<file path="src/rtl/cdb_arbiter_pkg.sv">
// Shared Tomasulo dispatch constants: station tags, the no-value bus pattern,
// and the conversions between requester index and station tag.
package cdb_arbiter_pkg;

   localparam int N_STATIONS = 4;
   localparam int RESULT_W   = 16;

   typedef enum logic [2:0] {
      FREE_REGISTER     = 3'd0,
      RES_STATION_ADD1  = 3'd1,
      RES_STATION_ADD2  = 3'd2,
      RES_STATION_LOAD1 = 3'd3,
      RES_STATION_LOAD2 = 3'd4
   } rs_tag_e;

   localparam logic [15:0] NO_VALUE = 16'hFFF0;

   function automatic rs_tag_e req_idx_to_tag(input logic [1:0] idx);
      logic [2:0] t;
      t = {1'b0, idx} + 3'd1;
      return rs_tag_e'(t);
   endfunction

   function automatic logic [1:0] tag_to_req_idx(input rs_tag_e tag);
      logic [2:0] t;
      t = 3'(tag) - 3'd1;
      return t[1:0];
   endfunction

endpackage

</file>
<file path="src/rtl/cdb_arbiter_if.sv">
// Station-side request bus and common-data-bus broadcast of the arbiter.
interface cdb_arbiter_if
   import cdb_arbiter_pkg::*;
#(
   parameter int N_REQ  = N_STATIONS,
   parameter int DATA_W = RESULT_W
);
   logic [N_REQ-1:0]             Req;
   logic [N_REQ-1:0][DATA_W-1:0] Req_data;
   logic [N_REQ-1:0]             Grant;
   logic                         CDB_valid;
   logic [2:0]                   CDB_tag;
   logic [DATA_W-1:0]            CDB_data;
   logic [15:0]                  Grant_count;

   modport master (
      output Req, Req_data,
      input  Grant, CDB_valid, CDB_tag, CDB_data, Grant_count
   );

   modport slave (
      input  Req, Req_data,
      output Grant, CDB_valid, CDB_tag, CDB_data, Grant_count
   );
endinterface

</file>
<file path="src/rtl/cdb_arbiter_rr_priority_picker.sv">
// Combinational circular priority search: first eligible index at or above
// start_ptr, wrapping to index 0.
module rr_priority_picker
   import cdb_arbiter_pkg::*;
#(
   parameter int N_REQ = N_STATIONS,
   localparam int IW   = (N_REQ > 1) ? $clog2(N_REQ) : 1
)(
   input  logic [N_REQ-1:0] eligible,
   input  logic [IW-1:0]    start_ptr,
   output logic             valid,
   output logic [IW-1:0]    win_idx
);
   int   idx_s;
   logic hit_s;

   // Scan from the farthest candidate back to start_ptr so the nearest hit is written last.
   always_comb begin
      valid   = 1'b0;
      win_idx = '0;
      idx_s   = 0;
      hit_s   = 1'b0;
      for (int k = N_REQ - 1; k >= 0; k--) begin
         idx_s   = (int'(start_ptr) + k) % N_REQ;
         hit_s   = eligible[IW'(idx_s)];
         valid   = valid | hit_s;
         win_idx = hit_s ? IW'(idx_s) : win_idx;
      end
   end
endmodule

</file>
<file path="src/rtl/cdb_arbiter.sv">
// Common-data-bus arbiter: one completing station per cycle wins the result
// bus, chosen round-robin or by fixed priority, with a one-cycle grant pulse.
module cdb_arbiter
   import cdb_arbiter_pkg::*;
#(
   parameter int N_REQ     = N_STATIONS,
   parameter int DATA_W    = RESULT_W,
   parameter bit RR_ENABLE = 1'b1
)(
   input logic          Clock,
   input logic          Reset,
   cdb_arbiter_if.slave bus
);
   localparam int IW = (N_REQ > 1) ? $clog2(N_REQ) : 1;

   logic [N_REQ-1:0]  grant_r;
   logic              valid_r;
   rs_tag_e           tag_r;
   logic [DATA_W-1:0] data_r;
   logic [15:0]       count_r;
   logic [IW-1:0]     ptr_r;

   logic [N_REQ-1:0]  eligible_s;
   logic [N_REQ-1:0]  grant_next_s;
   logic [IW-1:0]     start_s;
   logic [IW-1:0]     win_idx_s;
   logic [IW-1:0]     ptr_next_s;
   logic              win_valid_s;

   // Last cycle's grant doubles as the mask, keeping a station that is still
   // dropping Req from winning twice in a row.
   assign eligible_s   = bus.Req & ~grant_r;
   assign start_s      = RR_ENABLE ? ptr_r : '0;
   assign grant_next_s = N_REQ'(1) << win_idx_s;
   assign ptr_next_s   = (win_idx_s == IW'(N_REQ - 1)) ? '0 : win_idx_s + IW'(1);

   rr_priority_picker #(.N_REQ(N_REQ)) u_picker (
      .eligible  (eligible_s),
      .start_ptr (start_s),
      .valid     (win_valid_s),
      .win_idx   (win_idx_s)
   );

   // Broadcast registers, round-robin pointer and saturating result counter.
   always_ff @(posedge Clock) begin
      if (!Reset) begin
         grant_r <= '0;
         valid_r <= 1'b0;
         tag_r   <= FREE_REGISTER;
         data_r  <= DATA_W'(NO_VALUE);
         count_r <= 16'd0;
         ptr_r   <= '0;
      end else if (win_valid_s) begin
         grant_r <= grant_next_s;
         valid_r <= 1'b1;
         tag_r   <= req_idx_to_tag(2'(win_idx_s));
         data_r  <= bus.Req_data[win_idx_s];
         count_r <= (count_r == 16'hFFFF) ? count_r : count_r + 16'd1;
         ptr_r   <= ptr_next_s;
      end else begin
         grant_r <= '0;
         valid_r <= 1'b0;
         tag_r   <= FREE_REGISTER;
         data_r  <= DATA_W'(NO_VALUE);
         count_r <= count_r;
         ptr_r   <= ptr_r;
      end
   end

   assign bus.Grant       = grant_r;
   assign bus.CDB_valid   = valid_r;
   assign bus.CDB_tag     = 3'(tag_r);
   assign bus.CDB_data    = data_r;
   assign bus.Grant_count = count_r;
endmodule

</file>
<file path="src/flat_wrapper.sv">
// flat-port wrapper written by rule: the top's interface ports become plain ports
module cdb_arbiter_flat import cdb_arbiter_pkg::*;
#(
   parameter int N_REQ     = N_STATIONS,
   parameter int DATA_W    = RESULT_W,
   parameter bit RR_ENABLE = 1'b1
)
  (Clock, Reset, bus_Req, bus_Req_data, bus_Grant, bus_CDB_valid, bus_CDB_tag, bus_CDB_data, bus_Grant_count);
  cdb_arbiter_if #(.N_REQ(N_REQ), .DATA_W(DATA_W)) bus_i ();
  input logic Clock;
  input logic Reset;
  input wire logic [$bits(bus_i.Req)-1:0] bus_Req;
  input wire logic [$bits(bus_i.Req_data)-1:0] bus_Req_data;
  output wire logic [$bits(bus_i.Grant)-1:0] bus_Grant;
  output wire logic [$bits(bus_i.CDB_valid)-1:0] bus_CDB_valid;
  output wire logic [$bits(bus_i.CDB_tag)-1:0] bus_CDB_tag;
  output wire logic [$bits(bus_i.CDB_data)-1:0] bus_CDB_data;
  output wire logic [$bits(bus_i.Grant_count)-1:0] bus_Grant_count;
  assign bus_i.Req = bus_Req;
  assign bus_i.Req_data = bus_Req_data;
  assign bus_Grant = bus_i.Grant;
  assign bus_CDB_valid = bus_i.CDB_valid;
  assign bus_CDB_tag = bus_i.CDB_tag;
  assign bus_CDB_data = bus_i.CDB_data;
  assign bus_Grant_count = bus_i.Grant_count;
  cdb_arbiter #(.N_REQ(N_REQ), .DATA_W(DATA_W), .RR_ENABLE(RR_ENABLE)) u_core (.Clock(Clock), .Reset(Reset), .bus(bus_i));
endmodule
</file>
<file path="config.mk">
export PLATFORM = asap7
export DESIGN_NAME = cdb_arbiter_flat
export DESIGN_NICKNAME = d
export VERILOG_FILES = /design/src/rtl/cdb_arbiter_pkg.sv /design/src/rtl/cdb_arbiter_if.sv /design/src/rtl/cdb_arbiter_rr_priority_picker.sv /design/src/rtl/cdb_arbiter.sv /design/src/flat_wrapper.sv
export SDC_FILE = /design/constraint.sdc
export NUM_CORES = 1
export LEC_CHECK = 0
export ABC_AREA = 1
export ABC_CLOCK_PERIOD_IN_PS = 430
export BUFFER_PORTS_ARGS = -buffer_cell BUFx4_ASAP7_75t_R
export CORE_ASPECT_RATIO = 1.5
export CORE_MARGIN = 1
export CORE_UTILIZATION = 50
export CORNER = TC
export DETAILED_ROUTE_END_ITERATION = 8
export PLACE_DENSITY = 0.81
export REMOVE_ABC_BUFFERS = 1
export SETUP_SLACK_MARGIN = 20.0
export SLEW_MARGIN = 0
export SYNTH_ARGS = -nofsm -noshare
export SYNTH_HDL_FRONTEND = slang
export SYNTH_SLANG_ARGS = --single-unit
</file>
<file path="constraint.sdc">
# times in ps, capacitances in fF
create_clock -name Clock -period 430 [get_ports Clock]
set_clock_uncertainty 15 [all_clocks]
set_input_delay 64.5 -clock Clock [delete_from_list [all_inputs] [get_ports Clock]]
set_output_delay 64.5 -clock Clock [all_outputs]
set_load 1 [all_outputs]
</file>
==> run summary, run 1 <==
# IOs - 110
Clock tree buffer depth - 2
Post-synthesis cell area - 47.9 um2
Period utilisation layout - 0.919
Pre-antenna DRT Iters - 3
Nature of the critical path endpoint - flop
Post-cts resize count - 0
Total length of routed wires - 955 um
RSZ-0062 raised after global routing - false
Pins over their slew limit - 0
Synth top area cells - DFFHQNx1 26%, AOI21x1 19%, OAI21x1 10%
CP arrival - 433 ps
Finished Core Util - 0.656
Port bufs - 109
H-Tree Level Count - 2
Outcome - complete, no violations
Worst-path fanout max - 14
Non-Filler Instances - 609
Num rows - 44
Final Hold Viols - 0
Tot Pwr - 0.000872 W
Hold Crit Class - in2reg
Register area share after synthesis - 0.256
Uppermost layer routed - M5
Overflow after GRT - 0
Worst IR Drop VDD - 0.00660 V
Antenna diodes - 0
M2 wire length - 313 um
Clock Sinks - 42
DP Area - 60.6 um2
DRC - 0
Syn-to-layout area delta - 29.1%
Startpoint type of the worst setup path - flop
M3 Routed Length - 487 um
Max Freq - 2530 MHz
Post-synth cell types - 27
Die width - 9.99 um
P per Cell Area - 14100 mW/mm2
All-Layer GR Usage - 0.0888
Dpl cells - 600
Post-Syn Area per Cell - 0.117 um2
Leakage power - 53.6 nW
HPWL after detailed placement - 814 um
Die ar. - 140 um2
WHS - 18.9 ps
Critical path class - reg2reg
Num CTS Buffers - 5
Synth top area share - 0.256
Max Cap Violations - 0
ANT nets after route - 0
Req. time, crit path - 468 ps
Commonest non-fill, non-tap cell in the layout - BUFx4
Wire per inst - 1.57 um
Area leader, netlist - DFFHQNx1
Commonest non-fill, non-tap cells in the layout - 114 x BUFx4, 88 x INVx1, 80 x AOI21x1
DIE HEIGHT - 14.0 um
Core area - 94.3 um2
Yosys Warn Count - 1
Final setup fails - 0
DRT iter0 DRCs - 41
Drt via density - 5.75
CTS tree - built
Largest net degree at the start of global routing - 22
Worst slew pin tran - 102 ps
Minimum period implied by the final worst setup slack - 395 ps
Vias - 3501
Fin area - 61.8 um2
Clock Pin Slew Worst Setup and Hold Paths - 24 ps
Synth Register Bits - 42
Final Wtd Congestion - 0.544
Clock root cell - BUFx4
M4 WL - 118 um
Vias in the first global route - 3645
Clk Latency, worst-skew pair - 57 ps
First-pass GRT wire length - 1620 um
Share of cells above drive strength 1 - 0.313
Starting Density - 0.508
Max_slew headroom - 0.682
Mapped Cells - 411
Fin nets - 590
[critical path: stages, from the launching register on]
cell	delay (ps)
DFFHQNx1	80
BUFx3	38
XNOR2x2	42
AOI21x1	20
NOR2x1	15
NAND2x1	14
AOI21x1	34
BUFx6f	41
INVx2	30
NOR2x1	20
NAND2x1	23
NAND3x1	12
[per-stage QoR]
stage / setup TNS, ps / setup slack [ps]
2_1_floorplan: -1300 / -72.9
3_3_place_gp: 0 / 31.0
3_5_place_dp: 0 / 23.8
4_1_cts: 0 / 25.7
5_1_grt: 0 / 21.7
6_report: 0 / 35.0
[routing by layer]
metal  up-vias  track usage
M7           -            0
M5           0       0.0236
M6           0            0
M3         192        0.189
M2        1770        0.163
M1        1499            -
M4          40       0.0547
[power by group]
part	switching (W)	internal [W]
Sequential	0.0000208	0.000176
Combinational	0.000364	0.000223
Clock	0.0000404	0.0000474
Total	0.000425	0.000447
[cell type report]
cell class,count,area (um2)
tap,88,2.57
fill,503,32.5
sequential,42,12.2
multi-input combinational,256,29.3
clock buffer,7,1.02
timing repair buffer,122,12.4
clock inverter,1,0.0729
inverter,93,4.21
[final timing paths]
check / cells past startpoint / slack [ps] / from / to
worst max register to register: 11 / 35 / u_core.ptr_r[0]$_SDFFE_PN0P_ / u_core.ptr_r[1]$_SDFFE_PN0P_
worst min-delay path: 3 / 19 / Reset / u_core.bus.Grant_count[14]$_SDFFE_PN0P_
worst min register to register: 1 / 38 / u_core.bus.Grant_count[14]$_SDFFE_PN0P_ / u_core.bus.Grant_count[14]$_SDFFE_PN0P_
worst max-delay path: 11 / 35 / u_core.ptr_r[0]$_SDFFE_PN0P_ / u_core.ptr_r[1]$_SDFFE_PN0P_
[synthesized netlist by cell type]
cell,instances
AOI211x1,1
INVx2,2
BUFx2,8
NOR3x2,1
INVx4,2
INVx1,88
AND2x2,8
AOI21x1,80
BUFx12f,1
DFFHQNx1,42
NAND2x1,45
OAI21x1,41
OR4x1,1
XNOR2x2,1
BUFx4f,2
OA21x2,1
NOR3x1,1
INVx3,1
AND3x1,5
AO21x1,3
NOR2x2,6
NAND3x1,24
XOR2x2,11
OR3x1,3
BUFx3,4
NOR2x1,24
BUFx6f,5
[flip-flops by register name, indices dropped and copies added, names as in the netlist]
register / flops
u_core.bus.CDB_data: 16
u_core.bus.CDB_tag: 3
u_core.bus.CDB_valid: 1
u_core.ptr_r: 2
u_core.bus.Grant_count: 16
u_core.bus.Grant: 4
[cells by family (layout without fill, tap and decap cells)]
| kind of cell | count (synthesis) | in the layout | share of synthesized area |
|---|---|---|---|
| AO/OA/AOI/OAI | 126 | 126 | 0.306 |
| XOR/XNOR | 12 | 12 | 0.0402 |
| buffers and inverters | 113 | 223 | 0.133 |
| flip-flops | 42 | 42 | 0.256 |
| AND/OR/NAND/NOR | 118 | 118 | 0.265 |
[timing repair]
action / CTS / global route
setup buffers: 0 / 1
hold buffers: 0 / 0
endpoints found under the setup margin: 0 / 12
No activity file was read; power rests on OpenSTA's default activity.
==> inputs of run 2 (changes only) <==
--- a/config.mk
+++ b/config.mk
@@ -8,12 +8,15 @@
 export ABC_AREA = 1
 export ABC_CLOCK_PERIOD_IN_PS = 430
 export BUFFER_PORTS_ARGS = -buffer_cell BUFx4_ASAP7_75t_R
+export CELL_PAD_IN_SITES_DETAIL_PLACEMENT = 0
+export CELL_PAD_IN_SITES_GLOBAL_PLACEMENT = 2
 export CORE_ASPECT_RATIO = 1.5
 export CORE_MARGIN = 1
-export CORE_UTILIZATION = 50
+export CORE_UTILIZATION = 32
 export CORNER = TC
 export DETAILED_ROUTE_END_ITERATION = 8
-export PLACE_DENSITY = 0.81
+export GPL_ROUTABILITY_DRIVEN = 0
+export PLACE_DENSITY = 0.85
 export REMOVE_ABC_BUFFERS = 1
 export SETUP_SLACK_MARGIN = 20.0
 export SLEW_MARGIN = 0
==> run 2 against run 1 <==
- flip-flop and latch count is the same
- combinational power up 1%
- sequential share of layout area is 0.14 points lower
- wire length increased by 14%
- via count down 0.14%
- global-route usage shrank 2.0 points
- power about the same
- setup slack improved by 19 ps
- non-clock buffer count increased by 2
- cell area grew 0.85%
- critical path depth shrank 1
- fmax grew 5.1%
==> run summary, run 2 (synthesized netlist as in run 1, its figures left out) <==
Max Cap Violations - 0 (unchanged)
Final Hold Viols - 0 (unchanged)
Psw - 0.000435 W (+2.3%)
Total length of routed wires - 1090 um (+14%)
Leakage power - 53.3 nW (-0.57%)
Worst-path fanout max - 21 (+7)
Die ar. - 204 um2 (+46%)
CP arrival - 407 ps (-26 ps)
Dpl cells - 625 (+4.2%)
R2r worst-path depth - 10 (-1)
Minimum period implied by the final worst setup slack - 376 ps (-19.1 ps)
DRC - 0 (unchanged)
Max Freq - 2660 MHz (+5.1%)
Combinational share of power - 0.681 (+0.008)
Nature of the critical path endpoint - flop
Wire per inst - 1.73 um (+10%)
Largest net degree at the start of global routing - 22 (unchanged)
Port bufs - 109 (unchanged)
Num rows - 55 (+25%)
H-Tree Level Count - 2 (unchanged)
Non-Filler Instances - 633 (+3.9%)
Hold Path Cell Cnt - 3 (unchanged)
Syn-to-layout area delta - 30.2%
Clk Latency, worst-skew pair - 58 ps (about the same)
Vias in the first global route - 3692 (+1.3%)
CTS tree - built
Starting Density - 0.325 (-0.183)
Worst IR Drop VDD - 0.00483 V (-27%)
HPWL after detailed placement - 901 um (+11%)
Period utilisation layout - 0.874 (-0.0444)
Cts hold-fix bufs - 0 (unchanged)
Drt via density - 5.52 (-3.9%)
First-pass GRT wire length - 1800 um (+11%)
P per Cell Area - 14000 mW/mm2 (-0.82%)
Clock tree buffer depth - 2 (unchanged)
RSZ-0062 raised after global routing - false
Clock Pin Slew Worst Setup and Hold Paths - 25 ps (about the same)
Clock power frac - 0.089 (-0.012)
Clock root cell - BUFx4
Final setup fails - 0 (unchanged)
Worst slew pin tran - 109 ps (+6.76 ps)
Antenna diodes - 0 (unchanged)
ANT nets after route - 0 (unchanged)
Core area - 148 um2 (+56%)
Vias - 3496 (-0.14%)
Die width - 12.0 um (+20%)
Startpoint type of the worst setup path - flop
DRT iter0 DRCs - 38 (-7.3%)
Req. time, crit path - 461 ps (-7 ps)
Tot Pwr - 0.000872 W (about the same)
Seq pwr share - 0.230 (+0.004)
Pins over their slew limit - 0 (unchanged)
Num CTS Buffers - 5 (unchanged)
Hold Crit Class - in2reg
Clock Sinks - 42 (unchanged)
Commonest non-fill, non-tap cell in the layout - BUFx4
DIE HEIGHT - 17.0 um (+21%)
Outcome - complete, no violations
Pre-antenna DRT Iters - 2 (-1)
Max_slew headroom - 0.661 (-0.0211)
Fin nets - 592 (+0.34%)
Commonest non-fill, non-tap cells in the layout - 114 x BUFx4, 88 x INVx1, 80 x AOI21x1
Cell internal pwr - 0.000437 W (-2.2%)
Share of cells above drive strength 1 - 0.317 (+0.00454)
Switching share of power - 0.498 (+0.0112)
# IOs - 110 (unchanged)
Overflow after GRT - 0 (unchanged)
All-Layer GR Usage - 0.0686 (-0.0202)
Critical path class - reg2reg
-- run 2: layout make-up --
| class | instances | area, um2 |
|---|---|---|
| well taps | 110 | 3.21 |
| repair buffers | 124 | 12.5 |
| inverters | 93 | 4.21 |
| fillers | 790 | 85.2 |
| flip-flops and latches | 42 | 12.3 |
| multi-input cells | 256 | 29.3 |
| clock buffers | 8 | 0.904 |
-- run 2: repair_timing --
action                                 in CTS  in global routing
setup endpoints to repair                   0                  1
setup buffers                               0                  0
endpoints found under the hold margin       0                  0
gates resized for setup                     0                  1
-- run 2: critical path: stages, from the launching register on --
cell      delay [ps]
DFFHQNx2          93
INVx4             36
NOR2x2            24
OAI21x1           22
NAND2x1           22
AOI21x1           26
NAND2x1           17
BUFx3             46
AOI21x1           23
OAI21x1           15
NAND3x1           15
-- run 2: final timing paths --
path / start / end / slack (ps)
worst max-delay path: u_core.ptr_r[0]$_SDFFE_PN0P_ / u_core.bus.CDB_data[11]$_SDFF_PN1_ / 54
worst max register to register: u_core.ptr_r[0]$_SDFFE_PN0P_ / u_core.bus.CDB_data[11]$_SDFF_PN1_ / 54
worst min register to register: u_core.bus.Grant_count[14]$_SDFFE_PN0P_ / u_core.bus.Grant_count[14]$_SDFFE_PN0P_ / 37
worst min-delay path: Reset / u_core.bus.Grant_count[14]$_SDFFE_PN0P_ / 18
-- run 2: metal layers --
layer / GRT usage / up-vias / wire, um
M4: 0.0420 / 38 / 121
M2: 0.129 / 1779 / 388
M7: 0 / - / 0
M5: 0.0151 / 0 / 30
M3: 0.147 / 176 / 552
M1: - / 1503 / -
M6: 0 / 0 / 0
-- run 2: stage by stage --
step,TNS [ps],utilization,hold slack [ps],area [um2],worst slack (ps)
after floorplan,-1300,-,36.2,45.8,-72.9
after global placement,0,0.417,37.5,61.5,44.2
after detailed placement,0,0.417,38.2,61.5,37.1
after CTS,0,0.423,16.6,62.4,38.6
after global routing,0,0.423,14.9,62.4,36.6
final,0,0.423,17.6,62.4,54.1
-- run 2: power groups by stage --
stage	sequential [W]	clock (W)	combinational, W
after floorplan	0.000206	0	0.000452
after global placement	0.000206	0	0.000597
after detailed placement	0.000206	0	0.000600
after CTS	0.000201	0.0000793	0.000601
after global routing	0.000203	0.0000829	0.000628
final	0.000201	0.0000779	0.000593
==> inputs of run 3 (changes only) <==
--- a/config.mk
+++ b/config.mk
@@ -16,7 +16,7 @@
 export CORNER = TC
 export DETAILED_ROUTE_END_ITERATION = 8
 export GPL_ROUTABILITY_DRIVEN = 0
-export PLACE_DENSITY = 0.85
+export PLACE_DENSITY_LB_ADDON = 0.1
 export REMOVE_ABC_BUFFERS = 1
 export SETUP_SLACK_MARGIN = 20.0
 export SLEW_MARGIN = 0
==> run 3 against run 2 <==
- cell area is essentially flat
- sequential power is essentially flat
- largest cell class unchanged
- global-route usage grew 0.083 points
- clock-buffer cell count is 2 lower
- largest power group unchanged
- setup slack got worse by 8.1 ps
- via count grew 0.20%
- first-iteration DRC count decreased by 42%
- critical endpoint is now u_core.bus.CDB_data[10]$_SDFF_PN1_
- wire length increased by 1.6%
==> run summary, run 3 (synthesized netlist as in run 1, its figures left out) <==
Clock Sinks - 42 (unchanged)
Clock Pin Slew Worst Setup and Hold Paths - 27 ps (+2 ps)
Syn-to-layout area delta - 30.1% (about the same)
CTS tree - built
DRT iter0 DRCs - 22 (-42%)
Setup bufs post-CTS - 0 (unchanged)
Startpoint type of the worst setup path - flop
Antenna diodes - 0 (unchanged)
P per Cell Area - 14000 mW/mm2 (-0.12%)
Fin nets - 591 (-0.17%)
Core area - 148 um2 (unchanged)
Drt via density - 5.54 (+0.36%)
Die width - 12.0 um (unchanged)
DIE HEIGHT - 17.0 um (unchanged)
Leakage power - 53.3 nW (about the same)
Starting Density - 0.325 (unchanged)
Pre-antenna DRT Iters - 3 (+1)
ANT nets after route - 0 (unchanged)
Nature of the critical path endpoint - flop
Req. time, crit path - 471 ps (+10 ps)
Period utilisation layout - 0.893 (+0.0189)
Clock tree buffer depth - 2 (unchanged)
Max Freq - 2600 MHz (-2.1%)
Num CTS Buffers - 5 (unchanged)
FF-to-FF End - u_core.bus.CDB_data[10]$_SDFF_PN1_
Register area - 12.2 um2 (-0.12%)
Crit Reg-Reg Startpoint - u_core.ptr_r[0]$_SDFFE_PN0P_
Num rows - 55 (unchanged)
Hold Crit Class - in2reg
Final setup margin - 46.0 ps (-8.11 ps)
Share of cells above drive strength 1 - 0.314 (-0.00322)
Largest net degree at the start of global routing - 22 (unchanged)
Commonest non-fill, non-tap cell in the layout - BUFx4
Vias in the first global route - 3872 (+4.9%)
Setup TNS - 0 ps (unchanged)
Pins over their slew limit - 0 (unchanged)
Max Cap Violations - 0 (unchanged)
CP arrival - 425 ps (+18 ps)
R2R setup slack - 46 ps (-8 ps)
Total length of routed wires - 1110 um (+1.6%)
Wire per inst - 1.76 um (+1.8%)
Worst IR Drop VDD - 0.00470 V (-2.7%)
Vias - 3503 (+0.20%)
Max_slew headroom - 0.696 (+0.0356)
All-Layer GR Usage - 0.0694 (+0.000832)
Dpl ws - 51.5 ps (+14.4 ps)
Number of fill cells in the layout - 853 (+8.0%)
RSZ-0062 raised after global routing - false
CP endpoint - u_core.bus.CDB_data[10]$_SDFF_PN1_
Final Hold Viols - 0 (unchanged)
Overflow after GRT - 0 (unchanged)
Minimum period implied by the final worst setup slack - 384 ps (+8.11 ps)
R2r worst-path depth - 10 (unchanged)
Port bufs - 109 (unchanged)
Area used by multi-input combinational logic - 29.3 um2 (unchanged)
Clk Latency, worst-skew pair - 58 ps (about the same)
Critical path class - reg2reg
Non-Filler Instances - 632 (-0.16%)
First-pass GRT wire length - 1800 um (-0.22%)
Post-cts resize count - 0 (unchanged)
Clock root cell - BUFx4
Outcome - complete, no violations
Worst-path fanout max - 20 (-4.8%)
Commonest non-fill, non-tap cells in the layout - 114 x BUFx4, 88 x INVx1, 80 x AOI21x1
Cts hold-fix bufs - 0 (unchanged)
Worst slew pin tran - 97.2 ps (-11.4 ps)
Die ar. - 204 um2 (unchanged)
Worst Setup SP - u_core.ptr_r[0]$_SDFFE_PN0P_
H-Tree Level Count - 2 (unchanged)
Finished Core Util - 0.422 (about the same)
Tot Pwr - 0.000870 W (-0.19%)
HPWL after detailed placement - 921 um (+2.2%)
Dpl cells - 624 (-0.16%)
Final setup fails - 0 (unchanged)
# IOs - 110 (unchanged)
DRC - 0 (unchanged)
run 3: cell count changes in the layout (fill, tap and decap cells not counted), sizes merged:
cell	before	now
INV	93	95
BUF	132	129
run 3: report_power, final:
part	switching, W	internal, W
Combinational	0.000371	0.000222
Clock	0.0000437	0.0000335
Sequential	0.0000232	0.000176
run 3: stage by stage:
step                hold slack [ps]  cell area, um2
finish                         19.3            62.3
global route                   16.6            62.3
detailed placement             37.8            61.4
CTS                            17.6            62.3
floorplan                      36.2            45.8
global placement               37.5            61.4
run 3: metal layers:
| layer | track usage | vias up | routed length, um |
|---|---|---|---|
| M1 | - | 1501 | - |
| M2 | 0.118 | 1771 | 355 |
| M3 | 0.155 | 161 | 588 |
| M4 | 0.0331 | 70 | 95 |
| M5 | 0.0300 | 0 | 72 |
| M6 | 0 | 0 | 0 |
| M7 | 0 | - | 0 |
run 3: how the worst min path moves through the flow:
stage	startpoint	endpoint	slack (ps)	cells past startpoint
2_1_floorplan	u_core.bus.Grant_count[14]$_SDFFE_PN0P_	u_core.bus.Grant_count[14]$_SDFFE_PN0P_	36	1
3_3_place_gp	u_core.bus.Grant_count[14]$_SDFFE_PN0P_	u_core.bus.Grant_count[14]$_SDFFE_PN0P_	37	1
3_5_place_dp	u_core.bus.Grant_count[14]$_SDFFE_PN0P_	u_core.bus.Grant_count[14]$_SDFFE_PN0P_	38	1
4_1_cts	bus_Req_data[57]	u_core.bus.CDB_data[9]$_SDFF_PN1_	18	3
5_1_grt	bus_Req_data[37]	u_core.bus.CDB_data[5]$_SDFF_PN1_	17	3
6_report	bus_Req_data[43]	u_core.bus.CDB_data[11]$_SDFF_PN1_	19	3
run 3: area by class of cell:
cell class              count  share of cell area
flip-flops and latches     42               0.196
clock buffers               6              0.0115
well taps                 110              0.0515
clock inverters             2             0.00304
inverters                  93              0.0676
repair buffers            123               0.200
multi-input cells         256               0.470
run 3: critical path, cell delays in order, from the launching register on:
cell and delay (ps):
DFFHQNx1 91, BUFx6f 41, XOR2x2 43, OAI21x1 15, NAND2x1 16, NOR2x1 16
OAI21x1 24, BUFx3 56, AOI21x1 24, OAI21x1 20, NAND3x1 11
